**src/rtl/ctrl_pipe_chain.sv**
```systemverilog
// ctrl_pipe_chain: N-stage control/exception carrier with bubbles, side-effect masking and last-stage exception priority; CTRL_PIPE_PERF_EN adds bubble_cnt
module ctrl_pipe_chain #(
  parameter int CTRL_W = 16,
  parameter int EXC_W = 4,
  parameter int STAGES = 3,
  parameter logic [CTRL_W-1:0] SIDE_MASK = '0
) (
  input  logic                                      clk,
  input  logic                                      rst,
  input  logic [CTRL_W-1:0]                         ctrl_d,
  input  logic [EXC_W-1:0]                          exc_d,
  input  logic                                      valid_d,
  input  logic [STAGES-1:0]                         stall,
  input  logic [STAGES-1:0]                         flush,
  output logic [STAGES*CTRL_W-1:0]                  ctrl_q,
  output logic [STAGES*EXC_W-1:0]                   exc_q,
  output logic [STAGES-1:0]                         valid_q,
  output logic                                      exc_last,
  output logic [(EXC_W > 1 ? $clog2(EXC_W) : 1)-1:0] exc_idx_last
`ifdef CTRL_PIPE_PERF_EN
  ,
  output logic [31:0]                               bubble_cnt
`endif
);
  localparam int IDX_W = EXC_W > 1 ? $clog2(EXC_W) : 1;
  localparam int L = STAGES - 1;
  genvar k;
  for (k = 0; k < STAGES; k++) begin : g_stage
    logic [CTRL_W-1:0] c_q, c_d, src_ctrl;
    logic [EXC_W-1:0] e_q, e_d, src_exc;
    logic v_q, v_d, src_valid, up_stall, bub;
    if (k == 0) begin : g_id
      assign src_ctrl = ctrl_d;
      assign src_exc = exc_d;
      assign src_valid = valid_d;
      assign up_stall = 1'b0;
    end else begin : g_prev
      assign src_ctrl = g_stage[k-1].c_q;
      assign src_exc = g_stage[k-1].e_q;
      assign src_valid = g_stage[k-1].v_q;
      assign up_stall = stall[k-1];
    end
    assign bub = flush[k] | (~stall[k] & up_stall);
    // flush or held upstream gives a bubble, stall holds, otherwise load with invalid entries zeroed
    always_comb begin
      v_d = bub ? 1'b0 : stall[k] ? v_q : src_valid;
      c_d = bub ? '0 : stall[k] ? c_q : src_valid ? src_ctrl : '0;
      e_d = bub ? '0 : stall[k] ? e_q : src_valid ? src_exc : '0;
    end
    // stage register
    always_ff @(posedge clk) begin
      if (rst) begin
        c_q <= '0;
        e_q <= '0;
        v_q <= 1'b0;
      end else begin
        c_q <= c_d;
        e_q <= e_d;
        v_q <= v_d;
      end
    end
    assign ctrl_q[k*CTRL_W +: CTRL_W] = c_q & ~(SIDE_MASK & {CTRL_W{|e_q}});
    assign exc_q[k*EXC_W +: EXC_W] = e_q;
    assign valid_q[k] = v_q;
  end
  logic [EXC_W-1:0] last_exc;
  assign last_exc = g_stage[L].e_q;
  assign exc_last = g_stage[L].v_q & |last_exc;
  // lowest set flag wins; scanning downward leaves the lowest index last
  always_comb begin
    exc_idx_last = '0;
    for (int i = EXC_W - 1; i >= 0; i--)
      if (exc_last && last_exc[i]) exc_idx_last = IDX_W'(i);
  end
`ifdef CTRL_PIPE_PERF_EN
  logic [31:0] bubble_cnt_q;
  logic last_bub;
  assign last_bub = g_stage[L].bub | (~stall[L] & ~g_stage[L].src_valid);
  // saturating count of bubbles entering the last stage
  always_ff @(posedge clk) begin
    bubble_cnt_q <= rst ? '0 : (last_bub && ~&bubble_cnt_q) ? bubble_cnt_q + 32'd1 : bubble_cnt_q;
  end
  assign bubble_cnt = bubble_cnt_q;
`endif
endmodule

```
**config.mk**
```make
export PLATFORM = asap7
export DESIGN_NAME = ctrl_pipe_chain
export DESIGN_NICKNAME = d
export VERILOG_FILES = /design/src/rtl/ctrl_pipe_chain.sv
export SDC_FILE = /design/constraint.sdc
export NUM_CORES = 1
export LEC_CHECK = 0
export BUFFER_PORTS_ARGS = -buffer_cell BUFx2_ASAP7_75t_R
export CAP_MARGIN = 30
export CELL_PAD_IN_SITES_DETAIL_PLACEMENT = 0
export CELL_PAD_IN_SITES_GLOBAL_PLACEMENT = 2
export CORE_MARGIN = 1
export CORE_UTILIZATION = 30
export CORNER = BC
export CTS_CLUSTER_SIZE = 20
export DETAILED_ROUTE_END_ITERATION = 8
export PLACE_DENSITY_LB_ADDON = 0.12
export SLEW_MARGIN = 20
export SYNTH_ARGS = -nofsm -noshare
export SYNTH_HDL_FRONTEND = slang
export SYNTH_SLANG_ARGS = --single-unit
```
**constraint.sdc**
```tcl
# times in ps, capacitances in fF
create_clock -name clk -period 200 [get_ports clk]
set_clock_uncertainty 5 [all_clocks]
set_input_delay 20 -clock clk [delete_from_list [all_inputs] [get_ports clk]]
set_output_delay 20 -clock clk [all_outputs]
set_load 5 [all_outputs]
```
**asap7_excerpts/config.mk**
```make
# Some lines of asap7/config.mk
# A value set with ?= is a default, which the design's own settings replace.
export DONT_USE_CELLS          = *x1p*_ASAP7* *xp*_ASAP7*
export DONT_USE_CELLS          += SDF* ICG*
export MIN_ROUTING_LAYER       ?= M2
export MIN_CLK_ROUTING_LAYER   ?= M4
export MAX_ROUTING_LAYER       ?= M7
```
**asap7_excerpts/tech.lef**
```lef
# Some lines of asap7/lef/asap7_tech_1x_201209.lef
LAYER M1
  TYPE ROUTING ;
  DIRECTION VERTICAL ;
  PITCH 0.036 ;
  WIDTH 0.018 ;
END M1
LAYER M2
  TYPE ROUTING ;
  DIRECTION HORIZONTAL ;
  WIDTH 0.018 ;
  PITCH 0.045 0.036 ;
END M2
LAYER M3
  TYPE ROUTING ;
  DIRECTION VERTICAL ;
  PITCH 0.036 ;
  WIDTH 0.018 ;
END M3
LAYER M4
  TYPE ROUTING ;
  DIRECTION HORIZONTAL ;
  PITCH 0.048 ;
  WIDTH 0.024 ;
END M4
LAYER M5
  TYPE ROUTING ;
  DIRECTION VERTICAL ;
  PITCH 0.048 ;
  WIDTH 0.024 ;
END M5
LAYER M6
  TYPE ROUTING ;
  DIRECTION HORIZONTAL ;
  PITCH 0.064 ;
  WIDTH 0.032 ;
END M6
LAYER M7
  TYPE ROUTING ;
  DIRECTION VERTICAL ;
  PITCH 0.064 ;
  WIDTH 0.032 ;
  TYPE ROUTING ;
  DIRECTION VERTICAL ;
END M7
# Some lines of asap7/lef/asap7sc7p5t_28_R_1x_220121a.lef
SITE asap7sc7p5t
  CLASS CORE ;
  SIZE 0.054 BY 0.270 ;
END asap7sc7p5t
```
**asap7_excerpts/setRC.tcl**
```tcl
# Some lines of asap7/setRC.tcl
# Resistance in kohm and capacitance in fF, per um of wire. Final timing uses extracted values instead.
set_layer_rc -layer M2 -resistance 4.62311E-02 -capacitance 1.84542E-01
set_layer_rc -layer M3 -resistance 3.63251E-02 -capacitance 1.53955E-01
set_layer_rc -layer M4 -resistance 2.03083E-02 -capacitance 1.89434E-01
set_layer_rc -layer M5 -resistance 1.93005E-02 -capacitance 1.71593E-01
set_layer_rc -layer M6 -resistance 1.18619E-02 -capacitance 1.76146E-01
set_layer_rc -layer M7 -resistance 1.25311E-02 -capacitance 1.47030E-01
set_wire_rc -signal -resistance 3.23151E-02 -capacitance 1.73323E-01
set_wire_rc -clock -resistance 5.13971E-02 -capacitance 1.44549E-01
```
**asap7_excerpts/cells.lib**
```liberty
/* Excerpt of the cell library that the flow read, with its values unchanged. It holds, for a
   selection of cell families, the type with the most total area after synthesis of run 1. Some
   cells of the worst setup path after synthesis of run 1 are included. Delay tables are given for
   some arcs of that path. Further tables are examples, with their first few index points only.
   Units and nominal conditions, the same in each file, are given once. Other cells, attributes and
   tables are omitted. */
/* asap7/lib/NLDM/asap7sc7p5t_AO_RVT_FF_nldm_211120.lib.gz */
library (asap7sc7p5t_AO_RVT_FF_nldm_211120) {
  delay_model : table_lookup;
  capacitive_load_unit (1,ff);
  leakage_power_unit : "1pW";
  time_unit : "1ps";
  voltage_unit : "1V";
  nom_temperature : 0;
  nom_voltage : 0.77;
  operating_conditions (PVT_0P77V_0C) {
    process : 1;
    temperature : 0;
    voltage : 0.77;
  }
  lu_table_template (delay_template_7x7_x1) {
    variable_1 : input_net_transition;
    variable_2 : total_output_net_capacitance;
  }
  cell (AO21x1_ASAP7_75t_R) {
    area : 0.08748;
    pin (Y) {
      direction : output;
      function : "(A1 * A2) + (B)";
      timing () {
        related_pin : "A1";
        timing_sense : positive_unate;
        timing_type : combinational;
        cell_rise (delay_template_7x7_x1) {
          index_1 ("5, 10, 20, 40, 80, 160, 320");
          index_2 ("0.72, 1.44, 2.88, 5.76, 11.52, 23.04, 46.08");
          values ( \
            "12.3055, 14.5756, 18.6417, 26.3407, 41.4758, 71.6442, 131.91", \
            "13.1817, 15.4555, 19.5162, 27.1924, 42.3259, 72.4991, 132.773", \
            "14.6324, 16.9478, 21.0517, 28.7675, 43.9163, 74.0792, 134.357", \
            "16.6418, 18.9863, 23.1403, 30.9362, 46.1613, 76.3499, 136.627", \
            "19.4189, 21.8306, 26.0481, 33.8641, 49.1102, 79.3977, 139.703", \
            "22.4473, 25.0522, 29.416, 37.2563, 52.5083, 82.8766, 143.398", \
            "24.9463, 27.905, 32.6417, 40.7703, 56.2426, 86.6612, 147.136" \
          );
        }
      }
    }
    pin (A1) {
      direction : input;
      capacitance : 0.620008;
      rise_capacitance : 0.620008;
      fall_capacitance : 0.611597;
    }
    pin (A2) {
      direction : input;
      capacitance : 0.634173;
      rise_capacitance : 0.634173;
      fall_capacitance : 0.634001;
    }
    pin (B) {
      direction : input;
      capacitance : 0.634463;
      rise_capacitance : 0.626818;
      fall_capacitance : 0.634463;
    }
  }
}
/* asap7/lib/NLDM/asap7sc7p5t_INVBUF_RVT_FF_nldm_220122.lib.gz */
library (asap7sc7p5t_INVBUF_RVT_FF_nldm_211120) {
  cell (INVx1_ASAP7_75t_R) {
    area : 0.04374;
    leakage_power () {
      value : 32.6162;
    }
    pin (Y) {
      direction : output;
      function : "!A";
    }
    pin (A) {
      direction : input;
      capacitance : 0.683716;
      rise_capacitance : 0.683678;
      fall_capacitance : 0.683716;
    }
  }
}
/* asap7/lib/NLDM/asap7sc7p5t_OA_RVT_FF_nldm_211120.lib.gz */
library (asap7sc7p5t_OA_RVT_FF_nldm_211120) {
  power_lut_template (power_template_7x7_x1) {
    variable_1 : input_transition_time;
    variable_2 : total_output_net_capacitance;
  }
  cell (OA22x2_ASAP7_75t_R) {
    area : 0.1458;
    leakage_power () {
      value : 128.565;
    }
    pin (Y) {
      direction : output;
      function : "(A1 * B1) + (A1 * B2) + (A2 * B1) + (A2 * B2)";
      internal_power () {
        related_pin : "B2";
        when : "(!A1 * A2 * !B1)";
        rise_power (power_template_7x7_x1) {
          index_1 ("5, 10, 20");
          index_2 ("1.44, 2.88, 5.76");
          values ( \
            "0.218163, 0.227739, 0.239", \
            "0.212328, 0.221526, 0.232906", \
            "0.207232, 0.211846, 0.217378" \
          );
        }
      }
    }
    pin (A1) {
      direction : input;
      capacitance : 0.610814;
      rise_capacitance : 0.603169;
      fall_capacitance : 0.610814;
    }
    pin (A2) {
      direction : input;
      capacitance : 0.649591;
      rise_capacitance : 0.649288;
      fall_capacitance : 0.649591;
    }
    pin (B1) {
      direction : input;
      capacitance : 0.563203;
      rise_capacitance : 0.563203;
      fall_capacitance : 0.562858;
    }
    pin (B2) {
      direction : input;
      capacitance : 0.618206;
      rise_capacitance : 0.618206;
      fall_capacitance : 0.611621;
    }
  }
}
/* asap7/lib/NLDM/asap7sc7p5t_SIMPLE_RVT_FF_nldm_211120.lib.gz */
library (asap7sc7p5t_SIMPLE_RVT_FF_nldm_250407) {
  cell (AND3x1_ASAP7_75t_R) {
    area : 0.08748;
    cell_leakage_power : 64.4823;
    leakage_power () {
      value : 64.4823;
    }
    pin (Y) {
      direction : output;
      function : "(A * B * C)";
    }
    pin (A) {
      direction : input;
      capacitance : 0.653322;
      rise_capacitance : 0.652422;
      fall_capacitance : 0.653322;
    }
    pin (B) {
      direction : input;
      capacitance : 0.612447;
      rise_capacitance : 0.612447;
      fall_capacitance : 0.601276;
    }
    pin (C) {
      direction : input;
      capacitance : 0.645417;
      rise_capacitance : 0.645417;
      fall_capacitance : 0.633478;
    }
  }
  cell (NOR2x2_ASAP7_75t_R) {
    area : 0.1458;
    cell_leakage_power : 91.7483;
    leakage_power () {
      value : 91.7483;
    }
    pin (Y) {
      direction : output;
      function : "(!A * !B)";
    }
    pin (A) {
      direction : input;
      capacitance : 2.10831;
      rise_capacitance : 2.03878;
      fall_capacitance : 2.10831;
    }
    pin (B) {
      direction : input;
      capacitance : 2.22658;
      rise_capacitance : 2.22658;
      fall_capacitance : 2.22236;
    }
  }
}
/* asap7/lib/NLDM/asap7sc7p5t_SEQ_RVT_FF_nldm_220123.lib */
library (asap7sc7p5t_SEQ_RVT_FF_nldm_220123) {
  lu_table_template (delay_template_7x7) {
    variable_1 : input_net_transition;
    variable_2 : total_output_net_capacitance;
  }
  power_lut_template (passive_power_template_7x1) {
    variable_1 : input_transition_time;
  }
  cell (DFFHQNx1_ASAP7_75t_R) {
    area : 0.2916;
    leakage_power () {
      value : 150.698;
    }
    pin (QN) {
      direction : output;
      function : "IQN";
      timing () {
        related_pin : "CLK";
        timing_sense : non_unate;
        timing_type : rising_edge;
        cell_fall (delay_template_7x7) {
          index_1 ("5, 10, 20, 40, 80, 160, 320");
          index_2 ("0.72, 1.44, 2.88, 5.76, 11.52, 23.04, 46.08");
          values ( \
            "32.221, 35.789, 41.5655, 50.4255, 65.2031, 92.4605, 145.878", \
            "33.746, 37.3171, 43.095, 51.954, 66.7169, 93.9906, 147.409", \
            "36.461, 40.0331, 45.8049, 54.6668, 69.46, 96.7046, 150.123", \
            "40.3932, 43.9543, 49.7248, 58.5865, 73.3693, 100.627, 154.045", \
            "45.564, 49.1282, 54.8955, 63.7651, 78.5317, 105.809, 159.231", \
            "52.3004, 55.8437, 61.6145, 70.4879, 85.2735, 112.537, 165.966", \
            "60.604, 64.1543, 69.9242, 78.7897, 93.5819, 120.861, 174.31" \
          );
        }
      }
    }
    pin (CLK) {
      direction : input;
      capacitance : 0.52201;
      rise_capacitance : 0.517449;
      fall_capacitance : 0.52201;
      internal_power () {
        when : "(!D * !QN)";
        fall_power (passive_power_template_7x1) {
          index_1 ("5, 10, 20");
          values ( \
            "0.729938, 0.724046, 0.718802" \
          );
        }
      }
    }
    pin (D) {
      direction : input;
      capacitance : 0.62135;
      rise_capacitance : 0.62135;
      fall_capacitance : 0.619256;
    }
    ff (IQN,IQNN) {
      clocked_on : "CLK";
      next_state : "!D";
    }
  }
}
```
* Use of the excerpt's cells after synthesis of run 1
** Instances and area
- DFFHQNx1 :: count 63, area of all instances 18.371 sq um
- OA22x2 :: count 39, area of all instances 5.686 sq um
- NOR2x2 :: count 22, area of all instances 3.208 sq um
- INVx1 :: count 66, area of all instances 2.887 sq um
- AND3x1 :: count 21, area of all instances 1.837 sq um
- AO21x1 :: count 1, area of all instances 0.087 sq um
- types not in the excerpt (13) :: count 100, area of all instances 9.404 sq um
- all cells :: count 312, area of all instances 41.480 sq um

* Slew, load and delay along the worst setup path after synthesis of run 1
Ideal clock, no wire load.
** Start of the path
- Path kind :: flip-flop to output port
- Clock arrival at the launching flip-flop :: 0.0 ps
** Arcs
- DFFHQNx1 :: pins CLK to QN, edge in and out rise to fall, input slew 0.0 ps, fanout 4, load capacitance 3.04 fF, arc delay 40.5 ps, output arrival 40.5 ps
- INVx1 :: pins A to Y, edge in and out fall to rise, input slew 25.5 ps, fanout 2, load capacitance 5.62 fF, arc delay 25.2 ps, output arrival 65.7 ps
- AO21x1 :: pins A1 to Y, edge in and out rise to rise, input slew 37.5 ps, fanout 1, load capacitance 0.65 fF, arc delay 16.1 ps, output arrival 81.8 ps
- AND3x1 :: pins C to Y, edge in and out rise to rise, input slew 7.9 ps, fanout 1, load capacitance 5.00 fF, arc delay 30.5 ps, output arrival 112.3 ps
** At the end point
- Arrival time :: 112.3 ps
- Data required time :: 175.0 ps
- Path slack :: 62.7 ps

==> qor.yml, run 1 <==
cts_resized: 0
cp.arrival_ps: 155
holdWs_ps: 5.172
rsz0062_at_grt: "no"
tns_ps: 0
hold_class: "in -> reg"
detailed_place.area_sq_um: 49.09
cts_htree_levels: 3
cts_num_sinks: 63
final_area_sq_um: 52.71
path_delay_family: "flip-flops"
cap_violations: 0
power_density_mw_per_mm2: 18790
slowest_delay_ps: 46
grt_pass1_wl_mm: 1.400
wl_m3_microns: 335
reg2reg_slack_ps: 65
numCtsBuffers: 9
pin_count: 95
synthCells: 312
hold_buffers: 21
setup_violations: 0
syn-cell-area_sq_um: 41.48
stdcell_count: 511
vias: 2759
fp.coreArea_sq_um: 136.0
first_pass_iters: 2
die_area_sq_um: 189.3
initial_utilization: 0.3049
irDropWorstVdd_v: 0.005872
status: "complete, no violations"
cp_data_required_time_ps: 175
die_y_microns: 13.76
clkTransAtPathRegs_ps: 16
fillers: 733
wl_per_cell_microns: 1.705
cp_max_fo: 4
max-clock-path-buffers: 2
r2r_end: "g_stage[2].c_q[8]$_SDFFE_PP0N_"
grt_start_max_net_pins: 23
critPathSlowestCell: "DFFHQNx1"
cts-root-buf: "BUFx4"
min_from: "ctrl_d[12]"
port_buffers: 94
overflow: 0
wirelength_microns: 871
placed_cells: 474
reg2reg_from: "g_stage[1].v_q$_SDFFE_PP0N_"
track_usage: 0.05954
hold_viol: 0
crit_chain: "INVx1 > AO21x1 > AND3x1 > BUFx2"
avgSynthCellArea_sq_um: 0.1329
slew-limit-headroom: 0.6526
yosysSeqAreaShare: 0.4429
yosysWarnings: 1
most-common-layout-cells: "BUFx2, INVx1, DFFHQNx1"
fin_crit_ps: 180.0
leakage_nw: 32.64
min_path_cells: 4
startpoint_type: "register"
tightestPinTransition_ps: 111.2
hpwl_microns: 644.1
cts_tree: "built"
syn_to_final_growth_pct: 27.07
synth.net_count: 341
gp_routability_congestion: 0.5211
nNetsFinal: 449
drt-initial-drc-count: 70
die_x_microns: 13.76
postLayoutCoreUtil: 0.3874
ant_nets: 0
ys_ff_latch: 63
drive_above_1_share: 0.5835
diodes: 0
drv_slew: 0
route.detailed.drc: 0
dr_wl_m4_microns: 59
via_per_inst: 5.399
crit_path_end_kind: "output pin"
finalCritPeriodShare: 0.9000
cp.depth: 4
layout_commonest_cell: "BUFx2"
row_count: 43
grt_pass1_vias: 2769
wl_m2_microns: 429
yosysUniqueCellTypes: 19
post-cts-setup-buffers: 0
max_freq_mhz: 5555
rr_worst_depth: 3
clkLatencyLatePin_ps: 45
hold_end: "g_stage[0].c_q[12]$_SDFFE_PP0N_"
critPathBufInv: 2
path_class: "reg -> out"
==> layer usage <==
metal | share of wire | vias to the layer above | track usage
M4 | 0.068 | 52 | 0.02341
M5 | 0.053 | 0 | 0.03372
M7 | 0 | - | 0
M2 | 0.49 | 1370 | 0.1476
M6 | 0 | 0 | 0
M3 | 0.38 | 139 | 0.09270
M1 | - | 1198 | -
==> cells in the mapped netlist <==
| cell | count | area (sq um) |
|---|---|---|
| BUFx3 | 3 | 0.2624 |
| AND2x2 | 20 | 1.750 |
| BUFx6f | 2 | 0.2916 |
| AND4x1 | 2 | 0.2041 |
| BUFx2 | 16 | 1.166 |
| OA22x2 | 39 | 5.686 |
| DFFHQNx1 | 63 | 18.37 |
| AO21x1 | 1 | 0.08748 |
| INVx1 | 66 | 2.887 |
| OA21x2 | 23 | 2.347 |
| BUFx12f | 2 | 0.5249 |
| AO21x2 | 2 | 0.2041 |
| AND3x1 | 21 | 1.837 |
| NOR2x1 | 22 | 1.925 |
| OR2x2 | 5 | 0.4374 |
| OR3x1 | 1 | 0.08748 |
| OA211x2 | 1 | 0.1166 |
| NAND2x1 | 1 | 0.08748 |
| NOR2x2 | 22 | 3.208 |
==> report_power, final <==
part	total, mW	internal (mW)	switching [mW]
registers	0.481	0.478	0.00240
clock network	0.428	0.255	0.173
logic	0.0810	0.0349	0.0461
==> state kept, by name, summed over array words and instances (netlist names) <==
| signal | count |
|---|---|
| g_stage.c_q | 48 |
| g_stage.e_q | 12 |
| g_stage.v_q | 3 |
==> cells by family after synthesis <==
logic type | Yosys count | share of synthesized area
AO/OA/AOI/OAI | 66 | 0.2035
buffers and inverters | 89 | 0.1237
flip-flops | 63 | 0.4429
AND/OR/NAND/NOR | 94 | 0.2299
==> per-stage QoR <==
step	power (mW)	worst slack, ps
after CTS	0.9994	17.42
after global routing	1.018	12.37
after floorplan	0.5556	62.68
final	0.9902	19.99
after detailed placement	0.5711	49.50
after global placement	0.5712	50.39
==> worst max-delay path by stage <==
| stage | startpoint | endpoint | slack (ps) |
|---|---|---|---|
| finish | g_stage[2].e_q[3]$_SDFFE_PP0N_ | exc_idx_last[0] | 20 |
| global route | g_stage[2].e_q[3]$_SDFFE_PP0N_ | exc_idx_last[0] | 12 |
| CTS | g_stage[2].e_q[3]$_SDFFE_PP0N_ | exc_idx_last[0] | 17 |
| detailed placement | stall[0] | g_stage[0].c_q[3]$_SDFFE_PP0N_ | 50 |
| global placement | stall[0] | g_stage[0].c_q[0]$_SDFFE_PP0N_ | 50 |
| floorplan | g_stage[2].e_q[3]$_SDFFE_PP0N_ | exc_idx_last[0] | 63 |
==> final cells by class <==
type                            instances  area [sq um]  share of cell area
Sequential cell                        63         18.37              0.3485
Multi-Input combinational cell        160         17.98              0.3411
Timing Repair Buffer                  120         8.879              0.1685
Inverter                               66         2.887             0.05477
Tap cell                               86         2.508             0.04758
Clock buffer                           16         2.085             0.03956
==> worst min-delay path: stages <==
cell and delay (ps):
BUFx2 10, BUFx2 12, AND3x1 11, OA21x2 15
(Power assumes the default switching activity.)
==> run 2: changes to the inputs <==
- ABC_AREA: unset -> 1
==> qor.yml, run 2 <==
highest_layer: "M5"
ant_nets: 0
die_y_microns: 14.18
synthTopCellsByArea: "DFFHQNx1, NAND2x1, AOI21x1, INVx1, BUFx12f"
syn-cell-area_sq_um: 44.50
finalCritPeriodShare: 0.9126
p_total_mw: 0.8987
largest_reg_flops: 48
most-common-layout-cells: "BUFx2, NAND2x1, INVx1"
hold_buffers: 40
overflow: 0
min_path_cells: 5
hold_class: "in -> reg"
nNetsFinal: 511
cts_resized: 0
layout_commonest_cell: "BUFx2"
largest-register: "g_stage.c_q"
grt_pass1_vias: 2883
tightestPinTransition_ps: 104.9
max-clock-path-buffers: 2
grt_pass1_wl_mm: 1.403
synth_most_common_cell: "NAND2x1"
yosysUniqueCellTypes: 19
die_x_microns: 14.18
port_buffers: 94
initial_utilization: 0.3083
cap_violations: 0
clkLatencyLatePin_ps: 45
synth_xor_area_frac: 0
grt_start_max_net_pins: 22
fin_crit_ps: 182.5
cp_max_fo: 3
syn_to_final_growth_pct: 24.87
synth.top_cell.area_share: 0.4128
cp.arrival_ps: 158
synthSimpleGateAreaFrac: 0.2821
ys_ff_latch: 63
synth-compound-area-share: 0.1694
via_per_inst: 5.159
wirelength_microns: 874
ys_async_sr_fraction: 0
power_density_mw_per_mm2: 16170
pin_count: 95
drv_slew: 0
max_freq_mhz: 5479
yosysWarnings: 1
synth_common_cells: "NAND2x1, INVx1, AOI21x1, DFFHQNx1, BUFx2"
row_count: 44
clkTransAtPathRegs_ps: 16
rsz0062_at_grt: "no"
diodes: 0
cts_num_sinks: 63
leakage_nw: 33.43
wl_m2_microns: 390
hpwl_microns: 680
cts_tree: "built"
synth.net_count: 388
hold_viol: 0
gp_routability_congestion: 0.5228
rr_worst_depth: 3
vias: 2961
numCtsBuffers: 9
setup_violations: 0
tns_ps: 0
avgSynthCellArea_sq_um: 0.1239
drive_above_1_share: 0.3374
first_pass_iters: 3
drt-initial-drc-count: 23
reg.largest.list: "g_stage.c_q (48), g_stage.e_q (12), g_stage.v_q (3)"
cp_data_required_time_ps: 175
synth_ff_type: "DFFHQNx1"
fp.coreArea_sq_um: 144.3
synthCells: 359
yosysSeqAreaShare: 0.4128
cts-root-buf: "BUFx4"
slew-limit-headroom: 0.6721
die_area_sq_um: 201.0
wl_per_cell_microns: 1.523
wl_m3_microns: 370
status: "complete, no violations"
dr_wl_m4_microns: 58
startpoint_type: "register"
irDropWorstVdd_v: 0.003393
synth_fa_ha_area_frac: 0
cts_htree_levels: 3
track_usage: 0.05711
crit_path_end_kind: "output pin"
post-cts-setup-buffers: 0
synth_comb_area_leader: "simple AND/OR/NAND/NOR gates"
path_class: "reg -> out"
route.detailed.drc: 0
yosysTopAreaCell: "DFFHQNx1"
run 2: cell types whose count changed after synthesis, moves of 4 or more:
| cell | before | now |
|---|---|---|
| OR2x2 | 5 | 1 |
| AND3x1 | 21 | 0 |
| BUFx4f | 0 | 5 |
| AND2x2 | 20 | 1 |
| NAND2x2 | 0 | 4 |
| NAND2x1 | 1 | 123 |
| OA21x2 | 23 | 1 |
| NOR2x2 | 22 | 3 |
| OA22x2 | 39 | 0 |
| NOR2x1 | 22 | 5 |
| BUFx2 | 16 | 9 |
| AOI21x1 | 0 | 63 |
run 2: through the flow:
stage	cells	utilization	setup WS (ps)	hold WS [ps]	cell area, sq um
6_report	574	0.3849	17.49	7.588	55.56
5_1_grt	574	0.3849	10.52	5.554	55.56
4_1_cts	574	0.3849	15.25	5.933	55.56
3_5_place_dp	519	0.3544	59.36	32.99	51.16
3_3_place_gp	519	0.3544	60.01	32.74	51.16
2_1_floorplan	359	-	66.26	19.45	44.50
run 2: worst max-delay path: stages, from the launching register on:
cell      delay [ps]
DFFHQNx1          46
INVx1             15
AO21x1            18
AND2x2            14
BUFx2             18
run 2: power by group:
| part | internal [mW] | leakage [nW] | switching (mW) |
|---|---|---|---|
| Combinational | 0.0344 | 22.0 | 0.0586 |
| Sequential | 0.478 | 10.4 | 0.00112 |
| Clock | 0.162 | 1.08 | 0.164 |
| Total | 0.675 | 33.4 | 0.224 |
run 2: kinds of logic (layout without fill, tap and decap cells):
| logic type | after synthesis | count (layout) |
|---|---|---|
| and+or+nand+nor | 138 | 138 |
| AOI/OAI and AO/OA | 65 | 65 |
| DFF | 63 | 63 |
| buffers and inverters | 93 | 220 |
run 2: layer usage:
| metal | global-route usage | vias to the layer above |
|---|---|---|
| M3 | 0.09723 | 135 |
| M5 | 0.03237 | 0 |
| M6 | 0 | 0 |
| M7 | 0 | - |
| M1 | - | 1298 |
| M4 | 0.02014 | 59 |
| M2 | 0.1329 | 1469 |
run 2: area by class of cell:
cell class	instances	area, sq um
Clock buffer	15	1.487
Fill cell	786	88.78
Inverter	68	3.018
Multi-Input combinational cell	203	20.09
Sequential cell	63	18.37
Tap cell	88	2.566
Timing Repair Buffer	137	10.03
run 2: path summary, 6_finish.rpt:
path                              startpoint                               to  slack, ps
max           g_stage[2].e_q[1]$_SDFFE_PP0N_                  exc_idx_last[0]         17
min                               ctrl_d[13]  g_stage[0].c_q[13]$_SDFFE_PP0N_          8
max reg2reg      g_stage[1].v_q$_SDFFE_PP0N_   g_stage[2].c_q[3]$_SDFFE_PP0N_         66
min reg2reg  g_stage[2].c_q[10]$_SDFFE_PP0N_  g_stage[2].c_q[10]$_SDFFE_PP0N_         40
==> run 3: changes to the inputs <==
- CELL_PAD_IN_SITES_DETAIL_PLACEMENT: 0 -> unset
- CELL_PAD_IN_SITES_GLOBAL_PLACEMENT: 2 -> unset
==> qor.yml, run 3 (same netlist as run 2, synthesis figures left out) <==
status: "complete, no violations"
clkLatencyLatePin_ps: 45
cts_num_sinks: 63
drive_above_1_share: 0.3347
port_buffers: 94
first_pass_iters: 2
hpwl_microns: 681.9
path_class: "reg -> out"
startpoint_type: "register"
crit_chain: "INVx1 > AO21x1 > AND2x2 > BUFx2"
grt_pass1_vias: 2880
max-clock-path-buffers: 2
drv_slew: 0
cap_violations: 0
swShare: 0.2386
tns_ps: 0
leakage_nw: 33.63
die_x_microns: 14.18
syn_to_final_growth_pct: 25.07
die_area_sq_um: 201.0
layout_commonest_cell: "BUFx2"
fp.coreArea_sq_um: 144.3
cp.arrival_ps: 157
cts_tree: "built"
hold_class: "in -> reg"
grt_start_max_net_pins: 22
hold_viol: 0
pin_count: 95
pwr-share-comb: 0.101
post-cts-setup-buffers: 0
rr_worst_depth: 3
max_freq_mhz: 5509
largest-register: "g_stage.c_q"
diodes: 0
initial_utilization: 0.3083
crit_path_end_kind: "output pin"
nNetsFinal: 511
fin_crit_ps: 181.5
slowest_delay_ps: 46
holdWs_ps: 7.650
cts_resized: 0
die_y_microns: 14.18
irDropWorstVdd_v: 0.004580
via_per_inst: 5.295
power_density_mw_per_mm2: 16650
finalCritPeriodShare: 0.9076
min_path_cells: 5
slew-limit-headroom: 0.6593
numCtsBuffers: 9
rsz0062_at_grt: "no"
grt_pass1_wl_mm: 1.416
setup_violations: 0
track_usage: 0.05765
overflow: 0
cp.depth: 4
cts_htree_levels: 3
hold_buffers: 40
wl_per_cell_microns: 1.565
clock_power_share: 0.381
largest_reg_flops: 48
reg.largest.list: "g_stage.c_q (48), g_stage.e_q (12), g_stage.v_q (3)"
drt-initial-drc-count: 34
critPathBufInv: 2
cp_max_fo: 3
path_delay_family: "flip-flops"
tightestPinTransition_ps: 109.0
critPathSlowestCell: "DFFHQNx1"
seq_power_share: 0.518
cp_data_required_time_ps: 175
gp_routability_congestion: 0.5165
intPower_mw: 0.7055
p_switching_mw: 0.2211
cts-root-buf: "BUFx4"
route.detailed.drc: 0
row_count: 44
wirelength_microns: 895
most-common-layout-cells: "BUFx2, NAND2x1, INVx1"
ant_nets: 0
vias: 3029
clkTransAtPathRegs_ps: 15
run 3: cell types whose count changed in the layout (fill, tap and decap cells not counted), sizes merged:
cell	change
BUF	-2
run 3: layout make-up:
type / instances / area (sq um)
clock buffer: 13 / 1.575
fill: 778 / 88.69
inverter: 68 / 3.018
multi-input combinational: 203 / 20.09
sequential: 63 / 18.37
tap: 88 / 2.566
timing repair buffer: 137 / 10.03
run 3: path summary, 6_finish.rpt:
| path | start | end | slack, ps |
|---|---|---|---|
| setup / recovery | g_stage[2].e_q[1]$_SDFFE_PP0N_ | exc_idx_last[0] | 18 |
| hold / removal | ctrl_d[7] | g_stage[0].c_q[7]$_SDFFE_PP0N_ | 8 |
| setup reg to reg | g_stage[1].v_q$_SDFFE_PP0N_ | g_stage[2].c_q[1]$_SDFFE_PP0N_ | 65 |
| hold reg to reg | g_stage[2].c_q[13]$_SDFFE_PP0N_ | g_stage[2].c_q[13]$_SDFFE_PP0N_ | 40 |
run 3: through the flow:
step | worst slack [ps] | utilization | area [sq um] | total power, mW | instances
floorplan | 66.26 | - | 44.50 | 0.5652 | 359
global placement | 56.23 | 0.3544 | 51.16 | 0.5740 | 519
detailed placement | 56.37 | 0.3544 | 51.16 | 0.5741 | 519
CTS | 15.73 | 0.3856 | 55.65 | 0.9380 | 572
global route | 11.18 | 0.3856 | 55.65 | 0.9542 | 572
finish | 18.48 | 0.3856 | 55.65 | 0.9266 | 572
run 3: power groups by stage:
| stage | Sequential [mW] | Clock, mW | Combinational [mW] |
|---|---|---|---|
| floorplan | 0.496 | 0 | 0.0691 |
| global placement | 0.496 | 0 | 0.0780 |
| detailed placement | 0.496 | 0 | 0.0780 |
| CTS | 0.480 | 0.364 | 0.0948 |
| global route | 0.479 | 0.376 | 0.0987 |
| finish | 0.480 | 0.353 | 0.0937 |
run 3: metal layers:
layer  track usage  vias up  wire (microns)  share of wire
M1               -     1296               -              -
M2          0.1320     1528             396           0.44
M3          0.1000      140             380           0.42
M4         0.01913       65              59          0.066
M5         0.03363        0              58          0.065
M6               0        0               0              0
M7               0        -               0              0
run 3: worst reg2reg max path, stage delays in order (launching register included):
cell and delay, ps:
DFFHQNx1 45, NOR2x2 43, NAND2x1 20, AOI21x1 10
